==> config.mk <==
export PLATFORM = ihp-sg13g2
export DESIGN_NAME = dsp_rr_scheduler
export DESIGN_NICKNAME = d
export VERILOG_FILES = /design/src/rtl/dsp_rr_scheduler.sv
export SDC_FILE = /design/constraint.sdc
export NUM_CORES = 1
export LEC_CHECK = 0
export BUFFER_PORTS_ARGS = -buffer_cell sg13g2_buf_2
export CORE_MARGIN = 20
export CORE_UTILIZATION = 25
export CTS_CLUSTER_SIZE = 4
export DETAILED_ROUTE_END_ITERATION = 7
export PLACE_DENSITY_LB_ADDON = 0.3
export RECOVER_POWER = 25
export SETUP_SLACK_MARGIN = 0.4
export SLEW_MARGIN = 30
export SYNTH_ARGS = -nofsm -noshare
export SYNTH_HDL_FRONTEND = slang
export SYNTH_SLANG_ARGS = --single-unit
export TNS_END_PERCENT = 100
==> constraint.sdc <==
create_clock -name clk -period 1.1 [get_ports clk]
set_clock_uncertainty 0.2 [all_clocks]
set_input_delay 0.22 -clock clk [delete_from_list [all_inputs] [get_ports clk]]
set_output_delay 0.22 -clock clk [all_outputs]
set_load 0.1 [all_outputs]
==> src/rtl/dsp_rr_scheduler.sv <==
// Round-robin front end for one shared multiply/divide datapath.
// Two requesters compete for the datapath. A winner is accepted in IDLE,
// its operands are latched, the result is registered in EXEC and presented
// in RESP until the consumer takes it.
//
// Ports:
//   clk, rst                      clock, synchronous active-high reset
//   reqN_valid/ready/a/b/m        requester N operation (m=1 multiply, 0 divide)
//   rsp_valid/ready/id/out/dz     response handshake, owner, result, div-by-zero
//   busy                          block is not idle
//   op_count                      completed response handshakes (wrapping)
//
// state | meaning
// IDLE  | waiting for a valid requester; grant is combinational
// EXEC  | operands latched, result registered this cycle
// RESP  | result presented, waiting for rsp_ready
module dsp_rr_scheduler #(
   parameter int DATA_WIDTH = 4,
   parameter int CNT_WIDTH  = 8
) (
   input  logic                      clk,
   input  logic                      rst,
   input  logic                      req0_valid,
   output logic                      req0_ready,
   input  logic [DATA_WIDTH/2-1:0]   req0_a,
   input  logic [DATA_WIDTH/2-1:0]   req0_b,
   input  logic                      req0_m,
   input  logic                      req1_valid,
   output logic                      req1_ready,
   input  logic [DATA_WIDTH/2-1:0]   req1_a,
   input  logic [DATA_WIDTH/2-1:0]   req1_b,
   input  logic                      req1_m,
   output logic                      rsp_valid,
   input  logic                      rsp_ready,
   output logic                      rsp_id,
   output logic [DATA_WIDTH-1:0]     rsp_out,
   output logic                      rsp_dz,
   output logic                      busy,
   output logic [CNT_WIDTH-1:0]      op_count
);

   localparam int OW = DATA_WIDTH / 2;

   typedef enum logic [1:0] {IDLE, EXEC, RESP} state_t;

   state_t state, state_nx;

   logic           ptr;
   logic [OW-1:0]  op_a, op_b;
   logic           op_m, op_id;

   logic           gnt_any, gnt_id, accept;
   logic [DATA_WIDTH-1:0] dp_out;
   logic           dp_dz;

   // Grant: a lone valid requester wins; on contention the pointer decides.
   always_comb begin
      gnt_any = 1'b0;
      gnt_id  = ptr;
      if (req0_valid && req1_valid) begin
         gnt_any = 1'b1;
         gnt_id  = ptr;
      end else if (req0_valid) begin
         gnt_any = 1'b1;
         gnt_id  = 1'b0;
      end else if (req1_valid) begin
         gnt_any = 1'b1;
         gnt_id  = 1'b1;
      end
   end

   // Reset masks the readys so nothing is ever handshaken during reset.
   assign accept     = (state == IDLE) && gnt_any && !rst;
   assign req0_ready = accept && !gnt_id;
   assign req1_ready = accept && gnt_id;
   assign busy       = (state != IDLE);

   always_comb begin
      state_nx = state;
      case (state)
         IDLE:    if (accept) state_nx = EXEC;
         EXEC:    state_nx = RESP;
         RESP:    if (rsp_valid && rsp_ready) state_nx = IDLE;
         default: state_nx = IDLE;
      endcase
   end

   // Shared datapath, fed only from the operand registers. A divide by zero
   // saturates to all-ones and raises the flag; multiplies never flag.
   always_comb begin
      dp_out = '0;
      dp_dz  = 1'b0;
      if (op_m) begin
         dp_out = DATA_WIDTH'(op_a) * DATA_WIDTH'(op_b);
      end else if (op_b == '0) begin
         dp_out = '1;
         dp_dz  = 1'b1;
      end else begin
         dp_out = DATA_WIDTH'(op_a / op_b);
      end
   end

   always_ff @(posedge clk) begin
      if (rst) begin
         state     <= IDLE;
         ptr       <= 1'b0;
         op_a      <= '0;
         op_b      <= '0;
         op_m      <= 1'b0;
         op_id     <= 1'b0;
         rsp_valid <= 1'b0;
         rsp_out   <= '0;
         rsp_dz    <= 1'b0;
         rsp_id    <= 1'b0;
         op_count  <= '0;
      end else begin
         state <= state_nx;
         if (accept) begin
            ptr   <= ~gnt_id;
            op_a  <= gnt_id ? req1_a : req0_a;
            op_b  <= gnt_id ? req1_b : req0_b;
            op_m  <= gnt_id ? req1_m : req0_m;
            op_id <= gnt_id;
         end
         if (state == EXEC) begin
            rsp_out   <= dp_out;
            rsp_dz    <= dp_dz;
            rsp_id    <= op_id;
            rsp_valid <= 1'b1;
         end
         if (state == RESP && rsp_valid && rsp_ready) begin
            rsp_valid <= 1'b0;
            op_count  <= op_count + 1'b1;
         end
      end
   end

endmodule

==> ihp-sg13g2_excerpts/config.mk <==
# Some lines of ihp-sg13g2/config.mk
# The design's config.mk overrides what is set with ?=.
export DONT_USE_CELLS += \
sg13g2_lgcp_1 \
sg13g2_sighold \
sg13g2_slgcp_1 \
sg13g2_dfrbp_2
export IO_PLACER_V ?= Metal2
export IO_PLACER_H ?= Metal3
export MIN_ROUTING_LAYER    ?= Metal2
export MAX_ROUTING_LAYER    ?= Metal5
==> ihp-sg13g2_excerpts/tech.lef <==
# Some lines of ihp-sg13g2/lef/sg13g2_tech.lef
LAYER Metal2
  TYPE ROUTING ;
  DIRECTION VERTICAL ;
  PITCH 0.48 ;
  WIDTH 0.20 ;
END Metal2
LAYER Metal3
  TYPE ROUTING ;
  DIRECTION HORIZONTAL ;
  PITCH 0.42 ;
  WIDTH 0.20 ;
END Metal3
LAYER Metal4
  TYPE ROUTING ;
  DIRECTION VERTICAL ;
  PITCH 0.48 ;
  WIDTH 0.20 ;
END Metal4
LAYER Metal5
  TYPE ROUTING ;
  DIRECTION HORIZONTAL ;
  PITCH 0.42 ;
  WIDTH 0.20 ;
END Metal5
# Some lines of ihp-sg13g2/lef/sg13g2_stdcell.lef
SITE CoreSite
  CLASS CORE ;
  SIZE 0.48 BY 3.78 ;
END CoreSite
==> ihp-sg13g2_excerpts/setRC.tcl <==
# Some lines of ihp-sg13g2/setRC.tcl
# kohm/um and pF/um, for estimates until the routed wires are extracted.
set_layer_rc -layer Metal2 -resistance 2.53519E-03 -capacitance 1.69121E-04
set_layer_rc -layer Metal3 -resistance 1.54329E-03 -capacitance 1.82832E-04
set_layer_rc -layer Metal4 -resistance 6.31424E-04 -capacitance 1.66454E-04
set_layer_rc -layer Metal5 -resistance 6.84051E-04 -capacitance 8.57431E-05
set_wire_rc -signal -resistance 2.07259E-03 -capacitance 1.73072E-04
set_wire_rc -clock -resistance 2.48603E-03 -capacitance 1.44812E-04
==> ihp-sg13g2_excerpts/cells.lib <==
/* Parts of the Liberty data used for synthesis and timing (excerpt, values as in the source).
   Cells: for some kinds of gate, the type with the most total area after synthesis (run 1). Some
   cells of the worst setup path after layout (run 1) are included. Delay tables are given for some
   arcs of that path, cut to the rows and columns near its slews and loads. Where several tables fit
   an arc's edges, the slowest sets its delay; tables that set no delay on this path are left out.
   Everything else is left out. */
/* ihp-sg13g2/lib/sg13g2_stdcell_typ_1p20V_25C.lib */
library (sg13g2_stdcell_typ_1p20V_25C) {
  delay_model : table_lookup;
  capacitive_load_unit (1,pf);
  leakage_power_unit : "1pW";
  time_unit : "1ns";
  voltage_unit : "1V";
  input_threshold_pct_fall : 50;
  input_threshold_pct_rise : 50;
  nom_temperature : 25;
  nom_voltage : 1.2;
  output_threshold_pct_fall : 50;
  output_threshold_pct_rise : 50;
  slew_lower_threshold_pct_fall : 20;
  slew_lower_threshold_pct_rise : 20;
  slew_upper_threshold_pct_fall : 80;
  slew_upper_threshold_pct_rise : 80;
  operating_conditions (sg13g2_stdcell_typ_1p20V_25C) {
    process : 1;
    temperature : 25;
    voltage : 1.2;
  }
  lu_table_template (TIMING_DELAY_7x7ds1) {
    variable_1 : input_net_transition;
    variable_2 : total_output_net_capacitance;
  }
  cell (sg13g2_a21oi_1) {
    area : 9.072;
    cell_leakage_power : 114.477;
    pin (Y) {
      direction : "output";
      function : "!((A1*A2)+B1)";
      max_capacitance : 0.3;
    }
    pin (A1) {
      direction : "input";
      capacitance : 0.00301392;
    }
    pin (A2) {
      direction : "input";
      capacitance : 0.00304949;
    }
    pin (B1) {
      direction : "input";
      capacitance : 0.00287829;
    }
  }
  cell (sg13g2_buf_16) {
    area : 45.36;
    pin (X) {
      direction : "output";
      function : "A";
      max_capacitance : 4.8;
      timing () {
        related_pin : "A";
        timing_sense : positive_unate;
        timing_type : combinational;
        cell_rise (TIMING_DELAY_7x7ds1) {
          index_1 ("0.0186, 0.0966, 0.174");
          index_2 ("0.001, 0.3744, 0.624");
          values ( \
            "0.0559696, 0.129942, 0.174003", \
            "0.09361, 0.168776, 0.212744", \
            "0.118026, 0.195208, 0.238981" \
          );
        }
      }
    }
    pin (A) {
      direction : "input";
      capacitance : 0.0170499;
    }
  }
  cell (sg13g2_dfrbpq_1) {
    area : 48.9888;
    cell_leakage_power : 510.516;
    pin (Q) {
      direction : "output";
      function : "IQ";
      max_capacitance : 0.3;
    }
    pin (CLK) {
      direction : "input";
      capacitance : 0.00276968;
    }
    pin (D) {
      direction : "input";
      capacitance : 0.00141962;
    }
    pin (RESET_B) {
      direction : "input";
      capacitance : 0.00508666;
    }
    ff (IQ,IQN) {
      clear : "RESET_B'";
      clocked_on : "CLK";
      next_state : "D";
    }
  }
  cell (sg13g2_dfrbpq_2) {
    area : 50.8032;
    pin (Q) {
      direction : "output";
      function : "IQ";
      max_capacitance : 0.6;
      timing () {
        related_pin : "CLK";
        timing_sense : non_unate;
        timing_type : rising_edge;
        cell_fall (TIMING_DELAY_7x7ds1) {
          index_1 ("0.0186, 0.0966");
          index_2 ("0.001, 0.0468");
          values ( \
            "0.166796, 0.229169", \
            "0.204373, 0.266674" \
          );
        }
      }
    }
    pin (CLK) {
      direction : "input";
      capacitance : 0.00277906;
    }
    pin (D) {
      direction : "input";
      capacitance : 0.00142328;
    }
    pin (RESET_B) {
      direction : "input";
      capacitance : 0.00513072;
    }
    ff (IQ,IQN) {
      clear : "RESET_B'";
      clocked_on : "CLK";
      next_state : "D";
    }
  }
  cell (sg13g2_nand2_1) {
    area : 7.2576;
    cell_leakage_power : 81.2456;
    pin (Y) {
      direction : "output";
      function : "!(A*B)";
      max_capacitance : 0.3;
    }
    pin (A) {
      direction : "input";
      capacitance : 0.00288593;
    }
    pin (B) {
      direction : "input";
      capacitance : 0.00297812;
    }
  }
  cell (sg13g2_nor2_1) {
    area : 7.2576;
    cell_leakage_power : 82.9235;
    pin (Y) {
      direction : "output";
      function : "!(A+B)";
      max_capacitance : 0.3;
    }
    pin (A) {
      direction : "input";
      capacitance : 0.00304068;
    }
    pin (B) {
      direction : "input";
      capacitance : 0.00291906;
    }
  }
  cell (sg13g2_nor2_2) {
    area : 10.8864;
    pin (Y) {
      direction : "output";
      function : "!(A+B)";
      max_capacitance : 0.3;
      timing () {
        related_pin : "A";
        timing_sense : negative_unate;
        timing_type : combinational;
        cell_rise (TIMING_DELAY_7x7ds1) {
          index_1 ("0.0186, 0.0966");
          index_2 ("0.001, 0.0234, 0.039");
          values ( \
            "0.0393946, 0.106203, 0.15156", \
            "0.0627281, 0.136898, 0.183051" \
          );
        }
      }
    }
    pin (A) {
      direction : "input";
      capacitance : 0.00580332;
    }
    pin (B) {
      direction : "input";
      capacitance : 0.00560432;
    }
  }
  cell (sg13g2_nor3_2) {
    area : 16.3296;
    pin (Y) {
      direction : "output";
      function : "!(A+B+C)";
      max_capacitance : 0.6;
      timing () {
        related_pin : "A";
        timing_sense : negative_unate;
        timing_type : combinational;
        cell_rise (TIMING_DELAY_7x7ds1) {
          index_1 ("0.0966, 0.174, 0.3294");
          index_2 ("0.001, 0.0468, 0.078");
          values ( \
            "0.0948904, 0.301871, 0.439684", \
            "0.109775, 0.323608, 0.461461", \
            "0.128533, 0.362803, 0.502901" \
          );
        }
      }
    }
    pin (A) {
      direction : "input";
      capacitance : 0.00575969;
    }
    pin (B) {
      direction : "input";
      capacitance : 0.0057518;
    }
    pin (C) {
      direction : "input";
      capacitance : 0.00557185;
    }
  }
  cell (sg13g2_o21ai_1) {
    area : 9.072;
    pin (Y) {
      direction : "output";
      function : "!((A1+A2)*B1)";
      max_capacitance : 0.3;
      timing () {
        related_pin : "B1";
        timing_sense : negative_unate;
        timing_type : combinational;
        when : "(!A1 * A2)";
        cell_fall (TIMING_DELAY_7x7ds1) {
          index_1 ("0.0186, 0.0966");
          index_2 ("0.001, 0.0234");
          values ( \
            "0.0305325, 0.125421", \
            "0.0513187, 0.164905" \
          );
        }
      }
    }
    pin (A1) {
      direction : "input";
      capacitance : 0.00337155;
    }
    pin (A2) {
      direction : "input";
      capacitance : 0.0033406;
    }
    pin (B1) {
      direction : "input";
      capacitance : 0.00320963;
    }
  }
  cell (sg13g2_xnor2_1) {
    area : 14.5152;
    cell_leakage_power : 194.767;
    pin (Y) {
      direction : "output";
      function : "!(A^B)";
      max_capacitance : 0.3;
    }
    pin (A) {
      direction : "input";
      capacitance : 0.00562179;
    }
    pin (B) {
      direction : "input";
      capacitance : 0.00508831;
    }
  }
}
[Word-level counts from Yosys, hierarchy flattened]
Cells that the tools add are included.
Word-level totals
  register bits after elaboration: 24
  bits of input ports: 15
  output and inout bits: 18
  logic and storage cells: 50
Cells by class
  add/subtract/negate cells: 1
  multipliers: 1
  div/mod/pow operators: 1
  eq/ne operators: 4
  muxes and demuxes: 16
  bitwise logic cells: 1
  reduce and logical (&&, ||, !) cells: 15
Operator list (number)
  1-bit two-way mux: 9
  8-bit by 1-bit adder with 8-bit output (second input constant): 1
  1-bit logical AND: 8
  2-bit two-way mux: 4
  4-bit two-way mux: 2
  2-bit one-hot mux with 3 select lines: 1
  2-bit by 2-bit divider with 4-bit output: 1
  2-bit logical NOT: 2
  2-bit by 2-bit multiplier with 4-bit output: 1
  2-bit inequality test (second input constant): 2
  2-bit by 1-bit equality test with 1-bit output (second input constant): 1
  2-bit equality test (second input constant): 1
  1-bit logical NOT: 2
  2-bit AND reduction: 1
  2-bit nonzero test: 1
  2-bit OR reduction: 1
  1-bit inverter: 1

[Logic depth before layout (Yosys ltp)]
Gate-level depths: netlist (run 1).
  depth after elaboration: 7
  gate-level depth with buffers: 5
  gate-level depth less buffers: 4

[Least setup slack after synthesis (run 1)]
Ideal clock, no wire load.
  kind: register to output
  start point: register state[0]
  end point: output req0_ready
  data arrival time: 1.502 ns
  data required time: 0.680 ns
  path slack: -0.822 ns
  cell stages (with the launch flop): 5
  path buffers: 1
  cell sequence: dfrbpq_1 > nor2_2 > o21ai_1 > buf_8 > nor3_1
Between the ends
  word-level cells in the longest chain between the ends: 4
RTL lines
  start: declaration: RTL line 46  | state_t state, state_nx;
  start signal: assignment: RTL line 117  | state <= state_nx;
  2-bit logical NOT: RTL line 73  | assign accept = (state == IDLE) && gnt_any && !rst;
  1-bit logical AND (2 in series): RTL line 73
  1-bit logical AND: RTL line 74  | assign req0_ready = accept && !gnt_id;
  end: declaration: RTL line 24  | output logic req0_ready,
No other way between the ends.

[Worst setup path after layout (run 1)]
  start point: register state[0]
  end point: output req1_ready
Between the ends
  word-level cells in the longest chain between the ends: 4
RTL lines
  2-bit logical NOT: RTL line 73
  1-bit logical AND (2 in series): RTL line 73
  1-bit logical AND: RTL line 75  | assign req1_ready = accept && gnt_id;
  end: declaration: RTL line 29  | output logic req1_ready,
No other way between the ends.

[Use of the excerpt's cells after synthesis (run 1)]
Cells by type
  dfrbpq_1: number 24, area of all instances 1175.7 µm²
  a21oi_1: number 19, area of all instances 172.4 µm²
  nand2_1: number 13, area of all instances 94.3 µm²
  nor2_1: number 10, area of all instances 72.6 µm²
  xnor2_1: number 5, area of all instances 72.6 µm²
  o21ai_1: number 4, area of all instances 36.3 µm²
  nor2_2: number 1, area of all instances 10.9 µm²
  types not in the excerpt (23): number 59, area of all instances 602.3 µm²
  total: number 135, area of all instances 2237.1 µm²

[Worst setup path after layout (run 1), arc by arc]
With extracted wires. A load is pins plus wire; the timer also models wire resistance, so a delay can differ from the table's value at that load.
Launch
  kind: register to output
  launch clock arrival: 0.1932 ns
Arcs
  dfrbpq_2: arc CLK -> Q, transitions rise -> fall, input wire delay 0.0000 ns, slew at the input 0.0425 ns, fanout 2, load capacitance 0.0099 pF, arc delay 0.1904 ns
  nor2_2: arc A -> Y, transitions fall -> rise, input wire delay 0.0001 ns, slew at the input 0.0290 ns, fanout 2, load capacitance 0.0102 pF, arc delay 0.0702 ns
  o21ai_1: arc B1 -> Y, transitions rise -> fall, input wire delay 0.0002 ns, slew at the input 0.0588 ns, fanout 3, load capacitance 0.0188 pF, arc delay 0.1242 ns
  nor3_2: arc A -> Y, transitions fall -> rise, input wire delay 0.0002 ns, slew at the input 0.1258 ns, fanout 1, load capacitance 0.0181 pF, arc delay 0.1788 ns
  buf_16: arc A -> X, transitions rise -> rise, input wire delay 0.0002 ns, slew at the input 0.1473 ns, fanout 1, load capacitance 0.1025 pF, arc delay 0.1297 ns
End of the path
  data arrival time: 0.8887 ns
  data required time: 0.6800 ns
  path slack: -0.2087 ns

==> metrics.md, run 1 <==
| Metric | Value |
|---|---|
| Drt first pass iters | `4` |
| Post-route DRC | `0` |
| CTS tree | `done` |
| Die area | `approximately 18,000 um2` |
| Seq/Total Area, Yosys | `52.6%` |
| CP max FO | `3` |
| Post-route ant nets | `0` |
| Pre-CTS setup slack | `-0.155 ns` |
| Register Area | `~1200 um2` |
| Main flop type after synthesis | `dfrbpq_1` |
| Count of final setup violators | `20` |
| Largest net degree at the start of global routing | `9` |
| Worst-Skew Late Latency | `0.19 ns` |
| Area of the multi-input gates | `between 1000 and 1500 um2` |
| Max transition margin | `between 90% and 100%` |
| CP Data Required Time | `0.68 ns` |
| Total CTS buffers | `5` |
| Setup TNS | `-1.52 ns` |
| First-pass GRT wire length | `7930 um` |
| I/O pin count | `33` |
| Yosys reg bits | `24` |
| GP Congestion | `just under 0.5` |
| DP HPWL | `3560 um` |
| Post-cts hold buffer count | `0` |
| Syn avg cell area | `about 17 um2` |
| Fin. Hold Viols | `1` |
| Initial DRC Count | `110` |
| ANT cells | `0` |
| Fraction of layout cells with a size suffix above 1 | `38.9%` |
| Top cells by area, synth | `dfrbpq_1 (53%), a21oi_1 (7.7%), nand2_1 (4.2%)` |
| Std cell rows | `24` |
| Root Driver | `buf_4` |
| Critical Path Max Stage Delay | `between 0.15 and 0.2 ns` |
| Tot GR Track Use | `under 10%` |
| Die outline height | `135 um` |
| Initial antenna violation count | `0` |
| WL Metal3 | `1830 um` |
| Overflow after GRT | `0` |
| Max-fanout violation count | `0` |
| Yosys top cell by area | `dfrbpq_1` |
| Leakage power | `roughly 310 nW` |
| Power Dens Cells | `between 500 and 600 nW/um2` |
| Vias per cell | `about 4.9` |
| Critical-path cell list | `nor2_2 > o21ai_1 > nor3_2 > buf_16` |
| Most common cell in the netlist | `dfrbpq_1` |
| Metal2 Wirelength | `3120 um` |
| CTS sink count | `24` |
| Yosys cell types | `30` |
| Measured slew at the worst slew-check pin | `0.221 ns` |
| Max Freq | `764 MHz` |
| Commonest cells post-synth | `dfrbpq_1 (24), a21oi_1 (19), nand2_1 (13)` |
| Mapped Cells | `between 100 and 150` |
| Final Cycle Share | `119%` |
| Final Non-Filler Cells | `approximately 250` |
| RSZ-0062 raised after global routing | `true` |
| Peak VDD IR | `0.00283 V` |
| Placed insts | `214` |
| Vias in the first global route | `~1,300` |
| Chip Width | `~130 um` |
| Status | `complete, but fails checks` |
| WL per Instance | `approximately 20 um` |
| Critical path class | `flip-flop to output pin` |
| # Taps | `0` |
| CTS Buffer Depth | `2` |
| Routed WL | `around 5000 um` |
| IO Port Bufs | `32` |
| Final Hold Slack | `-0.00111 ns` |
| Detailed-route via count | `1,226` |
| # nets final | `267` |
| Final worst slack | `-0.209 ns` |
| Post-layout minimum cycle time | `1.31 ns` |
| Worst hold path type | `input pin to flip-flop` |
| Clk pin slew, worst setup/hold paths | `0.04 ns` |
| Failing checks | `hold timing, setup timing` |
| Metal4 Wirelength | `56 um` |
| Crit-path slowest cell | `dfrbpq_2` |
| Max Slew Vio Count | `0` |
| Fillers | `just over 500` |
| H-Tree Level Count | `2` |
| Share of the synthesized area in the top cell type | `52.6%` |
| Total core area | `8530 um2` |
| Crit end category | `output pin` |
| Synth Cell Area | `2240 um2` |
| Syn. warnings | `1` |
| Startpoint types | `flip-flop` |
| Area added between synthesis and finish | `87.4%` |
| Crit path arrival time | `0.89 ns` |
| Max Cap Violations | `0` |
| Initial Utilization | `a little over a quarter` |
[worst paths after layout]
check	startpoint	to	slack, ns	depth (start not counted)
worst max-delay path	state[0]$_SDFFE_PP0P_	req1_ready	-0.21	4
worst max register to register	state[0]$_SDFFE_PP0P_	op_a[0]$_SDFFE_PP0P_	-0.10	7
worst min-delay path	req0_b[1]	op_b[1]$_SDFFE_PP0P_	-0.001	3
worst min register to register	op_id$_SDFFE_PP0P_	op_id$_SDFFE_PP0P_	0.11	2
[cell type report]
cell class,count,area share [%]
repair buffers,93,38.4
flip-flops and latches,24,28.6
multi-input cells,95,25.4
tie cells,24,4.15
clock buffers,7,2.08
inverters,9,1.30
[worst max-delay path, delay by kind of cell, from the launching register on]
| kind | cells | cell delay, ns |
|---|---|---|
| compound gates | 1 | 0.12 |
| buf+inv | 1 | 0.13 |
| flops | 1 | 0.19 |
| simple gates | 2 | 0.25 |
[where the power goes]
part	switching, mW	internal (mW)
clock network	0.190	0.188
registers	0.0408	1.27
logic	0.296	0.329
[what timing repair did]
item	CTS	global route
setup endpoints to repair	42	42
gates cloned	0	0
gates resized for setup	76	19
hold endpoints to repair	0	1
setup buffers	18	13
pin swaps	17	14
[cell usage in the layout, fill, tap and decap left out, types with 3 or more instances in the layout]
cell type and instances:
a21oi_1 15, dfrbpq_1 10, nor3_2 5, buf_4 6
inv_1 8, buf_1 39, o21ai_1 4, nor2_1 8
a21oi_2 4, nand2_1 11, dfrbpq_2 14, nand2b_1 4
xnor2_1 5, nor2_2 3, buf_8 12, a221oi_1 5
tiehi 24, nor4_2 4, buf_16 18, buf_2 25
nand3_1 4
[kinds of logic (layout without fill, tap and decap cells)]
family	count (synthesis)	count (layout)	synth area share [%]
and+or+nand+nor	56	56	22.3
other	1	24	0.324
DFF	24	24	52.6
muxes	2	2	1.62
buffers and inverters	15	109	5.03
AOI/OAI and AO/OA	30	30	13.6
xor gates and xnor gates	7	7	4.54
[flip-flops by register name, summed over array words and instances, names as in the netlist]
signal / flops
rsp_dz: 1
op_count: 8
op_m: 1
rsp_out: 4
op_id: 1
rsp_id: 1
op_b: 2
op_a: 2
state: 2
rsp_valid: 1
ptr: 1
[metal layers]
metal | up-vias | track usage (%) | part of all wire [%]
Metal1 | 697 | - | -
Metal2 | 515 | 11.5 | 62
Metal3 | 14 | 5.28 | 37
Metal4 | 0 | 0 | 1.1
Metal5 | - | 0 | 0
[stage by stage]
stage                     power [mW]  utilization (%)  hold slack (ns)  area [um2]
after floorplan                 1.60                -           0.0729        2530
after global placement          1.71             35.5           0.0900        3030
after detailed placement        1.72             35.5           0.0926        3030
after CTS                       2.25             46.7         0.000399        3980
after global routing            2.40             49.1          -0.0127        4190
final                           2.31             49.1         -0.00111        4190
No activity file was read; power rests on OpenSTA's default activity.
==> inputs of run 2 (changes only) <==
--- a/config.mk
+++ b/config.mk
@@ -5,13 +5,13 @@
 export SDC_FILE = /design/constraint.sdc
 export NUM_CORES = 1
 export LEC_CHECK = 0
+export ABC_CLOCK_PERIOD_IN_PS = 1100
 export BUFFER_PORTS_ARGS = -buffer_cell sg13g2_buf_2
 export CORE_MARGIN = 20
 export CORE_UTILIZATION = 25
 export CTS_CLUSTER_SIZE = 4
 export DETAILED_ROUTE_END_ITERATION = 7
 export PLACE_DENSITY_LB_ADDON = 0.3
-export RECOVER_POWER = 25
 export SETUP_SLACK_MARGIN = 0.4
 export SLEW_MARGIN = 30
 export SYNTH_ARGS = -nofsm -noshare
==> run 2 against run 1 <==
  * The flow still finishes with violations (hold timing, setup timing)
  * Clock power about the same
  * Cell area increased by 0.13%
  * Setup slack about the same
  * Global-route usage unchanged
  * Critical endpoint unchanged
  * Register-to-register slack about the same
  * Flip-flop and latch count unchanged
  * Power about the same
  * Utilization increased by 0.064 points
  * Largest cell class unchanged
  * Combinational power about the same
  * Fmax about the same
  * Critical path depth unchanged
  * Sequential share of layout area increased by 0.093 points
==> metrics.md, run 2 (synthesis results as in run 1) <==
| Metric | Value |
|---|---|
| Post-layout minimum cycle time | `1.31 ns (+0.00000800 ns)` |
| Crit path arrival time | `0.89 ns (about the same)` |
| Crit path depth | `4 (unchanged)` |
| ANT cells | `0 (unchanged)` |
| Root Driver | `buf_4` |
| Critical path class | `flip-flop to output pin` |
| GR Metal3 Demand/Resource | `5.28% (unchanged)` |
| CP max FO | `3 (unchanged)` |
| Vias in the first global route | `1,274 (unchanged)` |
| Die area | `18,100 um2 (unchanged)` |
| Std cell rows | `24 (unchanged)` |
| Worst R2R Path Depth | `7 (unchanged)` |
| Buf/Inv on CP | `1 (unchanged)` |
| NetSw | `0.527 mW (about the same)` |
| Vias per cell | `4.87 (unchanged)` |
| Max Slew Vio Count | `0 (unchanged)` |
| Overflow after GRT | `0 (unchanged)` |
| Die outline height | `135 um (unchanged)` |
| Area added between synthesis and finish | `87.7%` |
| Reg2reg end | `op_a[0]$_SDFFE_PP0P_` |
| Post-route DRC | `0 (unchanged)` |
| Most common cell after layout, fill and taps aside | `buf_1` |
| Clock group share of total power | `16.4% (about the same)` |
| I/O pin count | `33 (unchanged)` |
| R2r startpoint | `state[0]$_SDFFE_PP0P_` |
| Setup TNS | `-1.52 ns (+0.000190 ns)` |
| Max Freq | `764 MHz (about the same)` |
| Final Cycle Share | `119% (about the same)` |
| First-pass GRT wire length | `7930 um (unchanged)` |
| Max Cap Violations | `0 (unchanged)` |
| Final Instance Area | `4200 um2 (+0.13%)` |
| Crit-path slowest cell | `dfrbpq_2` |
| Chip Width | `135 um (unchanged)` |
| CP delay by family, top | `simple AND/OR/NAND/NOR gates` |
| CP Data Required Time | `0.68 ns (about the same)` |
| Tot GR Track Use | `3.98% (unchanged)` |
| Post-cts hold buffer count | `0 (unchanged)` |
| Top Usage Layer GRT | `Metal2` |
| Failing checks | `hold timing, setup timing` |
| Crit end category | `output pin` |
| Final Hold Slack | `-0.00112 ns (-0.00000786 ns)` |
| Worst hold path type | `input pin to flip-flop` |
| Metal4 usage | `0% (unchanged)` |
| DP HPWL | `3560 um (unchanged)` |
| CTS Buffer Depth | `2 (unchanged)` |
| # nets final | `267 (unchanged)` |
| Logic pwr share | `27.1% (about the same)` |
| Peak VDD IR | `0.00283 V (about the same)` |
| Last element of the critical path | `req1_ready` |
| Total core area | `8530 um2 (unchanged)` |
| # Taps | `0 (unchanged)` |
| Final worst slack | `-0.209 ns (-0.00000800 ns)` |
| GP Congestion | `0.488 (unchanged)` |
| Biggest register | `op_count` |
| Detailed-route via count | `1,226 (unchanged)` |
| Count of final setup violators | `20 (unchanged)` |
| Drt first pass iters | `4 (unchanged)` |
| CTS sink count | `24 (unchanged)` |
| Critical Path Max Stage Delay | `0.19 ns (about the same)` |
| Clk pin slew, worst setup/hold paths | `0.04 ns (about the same)` |
| Fraction of layout cells with a size suffix above 1 | `40.1% (+1.2 points)` |
| Leakage power | `313 nW (about the same)` |
| WL per Instance | `19.9 um (unchanged)` |
| Switching Share | `22.8% (about the same)` |
| Fin. Hold Viols | `1 (unchanged)` |
| Largest net degree at the start of global routing | `9 (unchanged)` |
| Top flop regs | `op_count x8, rsp_out x4` |
| Metal2 usage | `11.5% (unchanged)` |
| Pint | `1.78 mW (about the same)` |
| Sequential Power Share | `56.6% (about the same)` |
| Crit. Startpoint | `state[0]$_SDFFE_PP0P_` |
| IO Port Bufs | `32 (unchanged)` |
| Reg2reg setup slack | `-0.10 ns (about the same)` |
| Measured slew at the worst slew-check pin | `0.221 ns (unchanged)` |
| Largest register FFs | `8 (unchanged)` |
| Commonest cells after routing, fill and taps aside | `buf_1 (39), buf_2 (25), tiehi (24), buf_16 (18), dfrbpq_2 (17)` |
| Initial DRC Count | `110 (unchanged)` |
| Status | `complete, but fails checks` |
| DP Area | `3030 um2 (unchanged)` |
| Total chip power | `2.31 mW (about the same)` |
| Max-fanout violation count | `0 (unchanged)` |
| Startpoint types | `flip-flop` |
| Max transition margin | `91.2% (unchanged)` |
| H-Tree Level Count | `2 (unchanged)` |
| Post-route ant nets | `0 (unchanged)` |
| Total CTS buffers | `5 (unchanged)` |
| Initial Utilization | `26.2% (unchanged)` |
| RSZ-0062 raised after global routing | `true` |
| Critical-path cell list | `nor2_2 > o21ai_1 > nor3_2 > buf_16` |
| Initial antenna violation count | `0 (unchanged)` |
| Worst-Skew Late Latency | `0.19 ns (about the same)` |
| CTS tree | `done` |
| Power Dens Cells | `551 nW/um2 (about the same)` |
| Routed WL | `5010 um (unchanged)` |
==> run 2: cell types whose count changed in the layout (fill, tap and decap cells not counted) <==
| cell | previous run | this run |
|---|---|---|
| dfrbpq_1 | 10 | 7 |
| dfrbpq_2 | 14 | 17 |
==> run 2: routing by layer <==
metal | vias up | wire, um
Metal5 | - | 0
Metal4 | 0 | 56
Metal3 | 14 | 1830
Metal2 | 515 | 3130
Metal1 | 697 | -
==> run 2: worst min path at each step <==
stage                                     start                endpoint  slack (ns)  cells after the start
after global placement      rsp_dz$_SDFFE_PP0P_     rsp_dz$_SDFFE_PP0P_        0.09                      2
after CTS                             req0_b[0]    op_b[0]$_SDFFE_PP0P_      0.0004                      3
after detailed placement    rsp_dz$_SDFFE_PP0P_     rsp_dz$_SDFFE_PP0P_        0.09                      2
after global routing                  req0_b[1]    op_b[1]$_SDFFE_PP0P_       -0.01                      3
after floorplan           state[1]$_SDFFE_PP0P_  rsp_valid$_SDFFE_PP0P_        0.07                      1
final                                 req0_b[1]    op_b[1]$_SDFFE_PP0P_      -0.001                      3
==> run 2: area by class of cell <==
| class | count | area [um2] |
|---|---|---|
| clock buffer | 7 | 87.1 |
| tie | 24 | 174 |
| multi-input combinational | 95 | 1070 |
| fill | 506 | 4340 |
| sequential | 24 | 1210 |
| inverter | 9 | 54.4 |
| timing repair buffer | 93 | 1610 |
==> run 2: power by group through the flow <==
stage,combinational [mW],clock (mW),sequential [mW]
finish,0.625,0.378,1.31
global route,0.667,0.428,1.31
CTS,0.555,0.390,1.31
detailed placement,0.401,0,1.31
global placement,0.398,0,1.31
floorplan,0.211,0,1.39
==> run 2: metrics by stage <==
step           std cells  util (%)  setup WS [ns]
6_report             252      49.2         -0.209
5_1_grt              252      49.2         -0.282
4_1_cts              239      46.7         -0.202
3_5_place_dp         214      35.5         -0.155
3_3_place_gp         214      35.5         -0.122
2_1_floorplan        158         -         -0.377
==> run 2: repair_timing <==
action                                  4_1_cts  5_1_grt
endpoints found under the setup margin       42       42
pin swaps                                    17       14
endpoints found under the hold margin         0        1
setup buffers                                18       13
gates resized for setup                      76       19
==> run 2: worst min-delay path: stages <==
cell and delay (ns):
buf_2 0.06, nand2_1 0.03, a221oi_1 0.05
